`config.mk`:
```
export PLATFORM = ihp-sg13g2
export DESIGN_NAME = axil_cfg_master
export DESIGN_NICKNAME = d
export VERILOG_FILES = /design/src/rtl/axil_master_pkg.sv /design/src/rtl/axil_timeout_cnt.sv /design/src/rtl/axil_cfg_master.sv
export SDC_FILE = /design/constraint.sdc
export NUM_CORES = 1
export LEC_CHECK = 0
export BUFFER_PORTS_ARGS = -buffer_cell sg13g2_buf_2
export CAP_MARGIN = 5
export CORE_MARGIN = 20
export CORE_UTILIZATION = 50
export DETAILED_ROUTE_END_ITERATION = 12
export GPL_TIMING_DRIVEN = 0
export PLACE_DENSITY = 0.82
export SYNTH_ARGS = -nofsm -noshare
export SYNTH_HDL_FRONTEND = slang
export SYNTH_HIERARCHICAL = 1
export SYNTH_SLANG_ARGS = --single-unit
```
`constraint.sdc`:
```
create_clock -name clk -period 3.89 [get_ports clk]
set_clock_uncertainty 0.15 [all_clocks]
set_input_delay 0.389 -clock clk [delete_from_list [all_inputs] [get_ports clk]]
set_output_delay 0.389 -clock clk [all_outputs]
set_load 0.01 [all_outputs]
```
`src/rtl/axil_master_pkg.sv`:
```
// Shared types and constants for the AXI4-Lite configuration master.
package axil_master_pkg;

    localparam int unsigned CGRA_AXI_ADDR_WIDTH = 13;
    localparam int unsigned CGRA_AXI_DATA_WIDTH = 32;

    localparam logic [1:0] AXIL_OKAY   = 2'b00;
    localparam logic [1:0] AXIL_EXOKAY = 2'b01;
    localparam logic [1:0] AXIL_SLVERR = 2'b10;
    localparam logic [1:0] AXIL_DECERR = 2'b11;

    typedef enum logic [2:0] {
        StIdle,
        StWrReq,
        StWrRsp,
        StRdReq,
        StRdRsp,
        StRsp
    } axil_mst_state_e;

endpackage

```
`src/rtl/axil_timeout_cnt.sv`:
```
// Saturating phase watchdog; expired stays high once the limit is reached until cleared.
module axil_timeout_cnt #(
    parameter int unsigned TIMEOUT_CYCLES = 1024
) (
    input  logic clk,
    input  logic reset_n,
    input  logic clr,
    input  logic en,
    output logic expired
);

    localparam int unsigned CntW = $clog2(TIMEOUT_CYCLES + 1);
    localparam logic [CntW-1:0] CntMax = CntW'(TIMEOUT_CYCLES);

    logic [CntW-1:0] cnt_q, cnt_d;

    always_comb begin
        cnt_d = cnt_q;
        if (clr) begin
            cnt_d = '0;
        end else if (en && (cnt_q != CntMax)) begin
            cnt_d = cnt_q + CntW'(1);
        end
    end

    always_ff @(posedge clk or negedge reset_n) begin
        if (!reset_n) begin
            cnt_q <= '0;
        end else begin
            cnt_q <= cnt_d;
        end
    end

    assign expired = (cnt_q == CntMax);

endmodule

```
`src/rtl/axil_cfg_master.sv`:
```
// AXI4-Lite initiator: one register command in flight, response returned on a valid/ready channel.
module axil_cfg_master
    import axil_master_pkg::*;
#(
    parameter int unsigned ADDR_WIDTH     = CGRA_AXI_ADDR_WIDTH,
    parameter int unsigned DATA_WIDTH     = CGRA_AXI_DATA_WIDTH,
    parameter int unsigned TIMEOUT_CYCLES = 1024
) (
    input  logic                  clk,
    input  logic                  reset_n,
    input  logic                  cmd_valid,
    output logic                  cmd_ready,
    input  logic                  cmd_write,
    input  logic [ADDR_WIDTH-1:0] cmd_addr,
    input  logic [DATA_WIDTH-1:0] cmd_wdata,
    output logic                  rsp_valid,
    input  logic                  rsp_ready,
    output logic [DATA_WIDTH-1:0] rsp_rdata,
    output logic [1:0]            rsp_resp,
    output logic                  rsp_write,
    output logic                  timeout,
    output logic [ADDR_WIDTH-1:0] araddr,
    output logic                  arvalid,
    input  logic                  arready,
    input  logic [DATA_WIDTH-1:0] rdata,
    input  logic [1:0]            rresp,
    input  logic                  rvalid,
    output logic                  rready,
    output logic [ADDR_WIDTH-1:0] awaddr,
    output logic                  awvalid,
    input  logic                  awready,
    output logic [DATA_WIDTH-1:0] wdata,
    output logic                  wvalid,
    input  logic                  wready,
    input  logic [1:0]            bresp,
    input  logic                  bvalid,
    output logic                  bready
);

    axil_mst_state_e state_q, state_d;

    logic                  live_q;
    logic [ADDR_WIDTH-1:0] addr_q;
    logic [DATA_WIDTH-1:0] wdata_q;
    logic                  write_q;
    logic                  awvalid_q, wvalid_q, bready_q, arvalid_q, rready_q;
    logic                  rsp_valid_q;
    logic [DATA_WIDTH-1:0] rdata_q;
    logic [1:0]            resp_q;
    logic                  aw_done, w_done;
    logic                  phase_busy;

    // live_q keeps cmd_ready low until the first edge after reset release.
    assign cmd_ready = (state_q == StIdle) && live_q;
    assign aw_done   = !awvalid_q || awready;
    assign w_done    = !wvalid_q || wready;

    always_comb begin
        state_d = state_q;
        unique case (state_q)
            StIdle:  if (cmd_valid && cmd_ready) state_d = cmd_write ? StWrReq : StRdReq;
            StWrReq: if (aw_done && w_done) state_d = StWrRsp;
            StWrRsp: if (bvalid) state_d = StRsp;
            StRdReq: if (arready) state_d = StRdRsp;
            StRdRsp: if (rvalid) state_d = StRsp;
            StRsp:   if (rsp_ready) state_d = StIdle;
            default: state_d = StIdle;
        endcase
    end

    always_ff @(posedge clk or negedge reset_n) begin
        if (!reset_n) begin
            state_q     <= StIdle;
            live_q      <= 1'b0;
            addr_q      <= '0;
            wdata_q     <= '0;
            write_q     <= 1'b0;
            awvalid_q   <= 1'b0;
            wvalid_q    <= 1'b0;
            bready_q    <= 1'b0;
            arvalid_q   <= 1'b0;
            rready_q    <= 1'b0;
            rsp_valid_q <= 1'b0;
            rdata_q     <= '0;
            resp_q      <= '0;
        end else begin
            state_q <= state_d;
            live_q  <= 1'b1;
            unique case (state_q)
                StIdle: begin
                    if (cmd_valid && cmd_ready) begin
                        addr_q    <= cmd_addr;
                        wdata_q   <= cmd_wdata;
                        write_q   <= cmd_write;
                        awvalid_q <= cmd_write;
                        wvalid_q  <= cmd_write;
                        arvalid_q <= !cmd_write;
                    end
                end
                StWrReq: begin
                    if (awready) awvalid_q <= 1'b0;
                    if (wready) wvalid_q <= 1'b0;
                    if (aw_done && w_done) bready_q <= 1'b1;
                end
                StWrRsp: begin
                    if (bvalid) begin
                        bready_q    <= 1'b0;
                        resp_q      <= bresp;
                        rdata_q     <= '0;
                        rsp_valid_q <= 1'b1;
                    end
                end
                StRdReq: begin
                    if (arready) begin
                        arvalid_q <= 1'b0;
                        rready_q  <= 1'b1;
                    end
                end
                StRdRsp: begin
                    if (rvalid) begin
                        rready_q    <= 1'b0;
                        rdata_q     <= rdata;
                        resp_q      <= rresp;
                        rsp_valid_q <= 1'b1;
                    end
                end
                StRsp: begin
                    if (rsp_ready) rsp_valid_q <= 1'b0;
                end
                default: ;
            endcase
        end
    end

    assign phase_busy = (state_q == StWrReq) || (state_q == StWrRsp) ||
                        (state_q == StRdReq) || (state_q == StRdRsp);

    axil_timeout_cnt #(
        .TIMEOUT_CYCLES (TIMEOUT_CYCLES)
    ) u_timeout_cnt (
        .clk     (clk),
        .reset_n (reset_n),
        .clr     (state_d != state_q),
        .en      (phase_busy),
        .expired (timeout)
    );

    assign awaddr    = addr_q;
    assign araddr    = addr_q;
    assign wdata     = wdata_q;
    assign awvalid   = awvalid_q;
    assign wvalid    = wvalid_q;
    assign bready    = bready_q;
    assign arvalid   = arvalid_q;
    assign rready    = rready_q;
    assign rsp_valid = rsp_valid_q;
    assign rsp_rdata = rdata_q;
    assign rsp_resp  = resp_q;
    assign rsp_write = write_q;

endmodule
```
==> impl_metrics.json <==
{
  "grt_max_degree": 17,
  "synth_top_area_share_pct": 61.2,
  "initial_core_util_pct": 52.7,
  "path_class": "reg2reg",
  "finalSetupViolCount": 0,
  "synthTopCellsByCount": "dfrbpq_1, nand2_1, mux2_1",
  "cts_tree": "built",
  "post-route-period-util_pct": 46.6,
  "viasPerCell": 5.50,
  "drive_gt1_share_pct": 35.6,
  "gp_congestion": 0.591,
  "synthSimpleGateAreaFrac_pct": 12.7,
  "core_area_um2": 15300,
  "fillCellCount": 712,
  "synth_seq_cells": 101,
  "setup_tns_ns": 0,
  "drv_fanout": 1,
  "antenna_found_initial": 0,
  "yosysWarningCount": 4,
  "slew_headroom_pct": 90.0,
  "utilization_pct": 68.7,
  "synth_ff_type": "dfrbpq_1",
  "finalNetCount": 725,
  "wl_um": 18100,
  "io_buffers": 191,
  "vias": 3537,
  "rsz0062_at_grt": "false",
  "yosysUniqueCellTypes": 30,
  "postCtsSetupBuffers": 0,
  "synth_xor_area_share_pct": 1.98,
  "grt_pass1_wl_um": 27100,
  "clockRootBuffer": "buf_4",
  "start_kind": "flip-flop",
  "grt-ovfl-total": 0,
  "worstMarginPinSlew_ns": 0.251,
  "die-width_um": 167,
  "cts_buffer_depth": 2,
  "syn_inst": 388,
  "clock.fmax_mhz": 551,
  "grt_pass1_vias": 3758,
  "r2r-start": "state_q[1]$_DFF_PN0_",
  "wire_per_inst_um": 28.1,
  "cp.required_ns": 3.94,
  "ant_nets": 0,
  "cp_slowest_cell": "dfrbpq_1",
  "cp-end-kind": "flip-flop",
  "num_rows": 32,
  "min_path_type": "in2reg",
  "power_density_nw_per_um2": 370,
  "drc": 0,
  "yosysMostFrequentCell": "dfrbpq_1",
  "cp.arrival_ns": 1.86,
  "violations": "max-fanout violations",
  "yosysSeqAreaShare_pct": 61.2,
  "cp.buffers_inverters": 7,
  "hold_viol": 0,
  "cts_resized": 0,
  "critPathTopFamily": "buffers and inverters",
  "irDropWorstVdd_mv": 4.52,
  "holdPathStages": 3,
  "path_cells": "buf_8, buf_1, nand3b_1, a21o_1, buf_4, buf_8, buf_1, buf_8, buf_1, o21ai_1",
  "synth_comb_area_leader": "simple AND/OR/NAND/NOR gates",
  "flow.area_growth_from_synthesis_pct": 30.3,
  "die_h_um": 167,
  "dpl_cell_area_um2": 10100,
  "synthTopCellsByArea": "dfrbpq_1, mux2_1, nand2_1, o21ai_1, buf_8",
  "min_to": "rsp_rdata[3]$_DFFE_PN0P_",
  "tap_cells": 0,
  "cts_hold_repair.buffers": 0,
  "diodes": 0,
  "static-leakage-power_uw": 0.378,
  "maxSlewViolCount": 0,
  "io_pins": 192,
  "syn-mean-instance-area_um2": 20.8,
  "whs_ns": 0.0728,
  "multi_input_area_um2": 2610,
  "crit_fanout": 8,
  "synth_compound_area_share_pct": 6.10,
  "clk_pin_slew_ns": 0.04,
  "first_pass_iters": 4,
  "clk_latency_ns": 0.33,
  "fin_area_um2": 10500,
  "rrSetupSlack_ns": 2.08,
  "r2r_end": "rsp_rdata[30]$_DFFE_PN0P_",
  "power_uw": 3890,
  "worstRegToRegCells": 10,
  "critPathMaxStageDelay_ns": 0.20,
  "hpwl_um": 15000,
  "cts.sinks": 101,
  "synth.mux.area_fraction_pct": 11.4,
  "dieArea_um2": 27900,
  "yosys.area.top_type": "dfrbpq_1",
  "groute.usage.overall_pct": 8.55,
  "seq_area_um2": 4950,
  "syn-cell-area_um2": 8080,
  "min_period_ns": 1.81,
  "synth_fp_nets": 479,
  "cts_max_level": 4,
  "worst_hold_startpoint": "rdata[3]",
  "maxCapViolations": 0,
  "drt-initial-drc-count": 169,
  "status": "complete, but fails checks",
  "cts_made_buffers": 17
}
==> cell usage in the layout (no fill, tap or decap), types with 3 or more instances in the layout <==
master    netlist  routed
a22oi_1         5       5
nor2b_1         5       5
mux2_1         51      51
xnor2_1         7       7
buf_2           7     198
nand2_1        71      71
dfrbpq_1      101     101
nor2_1         18      18
a21oi_1         8       8
inv_1          11      22
nor4_1          4       4
nand3_1         5       5
buf_8          11      27
buf_4           2       3
buf_1          15      51
nor3_1          3       3
nand3b_1        4       4
o21ai_1        36      36
and2_1          6       6
xor2_1          4       4
==> state kept, by name (all words and copies together), names as in the netlist <==
| name | cells |
|---|---|
| rsp_write | 1 |
| rsp_valid | 1 |
| wvalid | 1 |
| bready | 1 |
| state_q | 3 |
| awvalid | 1 |
| arvalid | 1 |
| rready | 1 |
| araddr | 13 |
| wdata | 32 |
| u_timeout_cnt/cnt_q | 11 |
| live_q | 1 |
| rsp_resp | 2 |
| rsp_rdata | 32 |
==> metal layers <==
metal	GRT usage, %	share of wire (%)	routed length, um	vias to the layer above
Metal3	13.4	44	7920	43
Metal1	-	-	-	1873
Metal4	0	0.89	160	0
Metal5	0	0	0	-
Metal2	21.8	55	9990	1621
==> worst min-delay path: stages <==
cell and delay, ns:
buf_2 0.06, nand2_1 0.03, o21ai_1 0.04
==> how the worst max path moves through the flow <==
| stage | start | endpoint | slack (ns) | cells after the start |
|---|---|---|---|---|
| 6_report | state_q[1]$_DFF_PN0_ | rsp_rdata[30]$_DFFE_PN0P_ | 2.08 | 10 |
| 4_1_cts | state_q[1]$_DFF_PN0_ | rsp_rdata[15]$_DFFE_PN0P_ | 2.08 | 10 |
| 3_5_place_dp | state_q[1]$_DFF_PN0_ | rsp_rdata[30]$_DFFE_PN0P_ | 2.08 | 10 |
| 5_1_grt | state_q[1]$_DFF_PN0_ | rsp_rdata[15]$_DFFE_PN0P_ | 1.93 | 10 |
| 3_3_place_gp | reset_n | araddr[3]$_DFFE_PN0P_ | 1.90 | 1 |
| 2_1_floorplan | state_q[1]$_DFF_PN0_ | u_timeout_cnt/cnt_q[10]$_DFFE_PN0P_ | 2.52 | 7 |
==> metrics by stage <==
step / cells / setup WS, ns
2_1_floorplan: 388 / 2.52
3_3_place_gp: 579 / 1.90
3_5_place_dp: 615 / 2.08
4_1_cts: 643 / 2.08
5_1_grt: 643 / 1.93
6_report: 643 / 2.08
==> cell type report <==
| cell class | count | area share, % |
|---|---|---|
| flip-flops and latches | 101 | 47.0 |
| plain buffers | 35 | 4.38 |
| repair buffers | 227 | 18.9 |
| multi-input cells | 240 | 24.8 |
| tie cells | 1 | 0.0689 |
| clock inverters | 11 | 0.569 |
| inverters | 11 | 0.569 |
| clock buffers | 17 | 3.72 |
==> power breakdown <==
| group | internal (uW) | switching, uW |
|---|---|---|
| Combinational | 614 | 568 |
| Clock | 319 | 248 |
| Sequential | 1990 | 150 |
==> logic make-up after synthesis <==
kind of cell,count (synthesis)
buffers and inverters,46
xor gates and xnor gates,11
and+or+nand+nor,126
DFF,101
muxes,51
other,1
AOI/OAI and AO/OA,52
(Power assumes the default switching activity.)
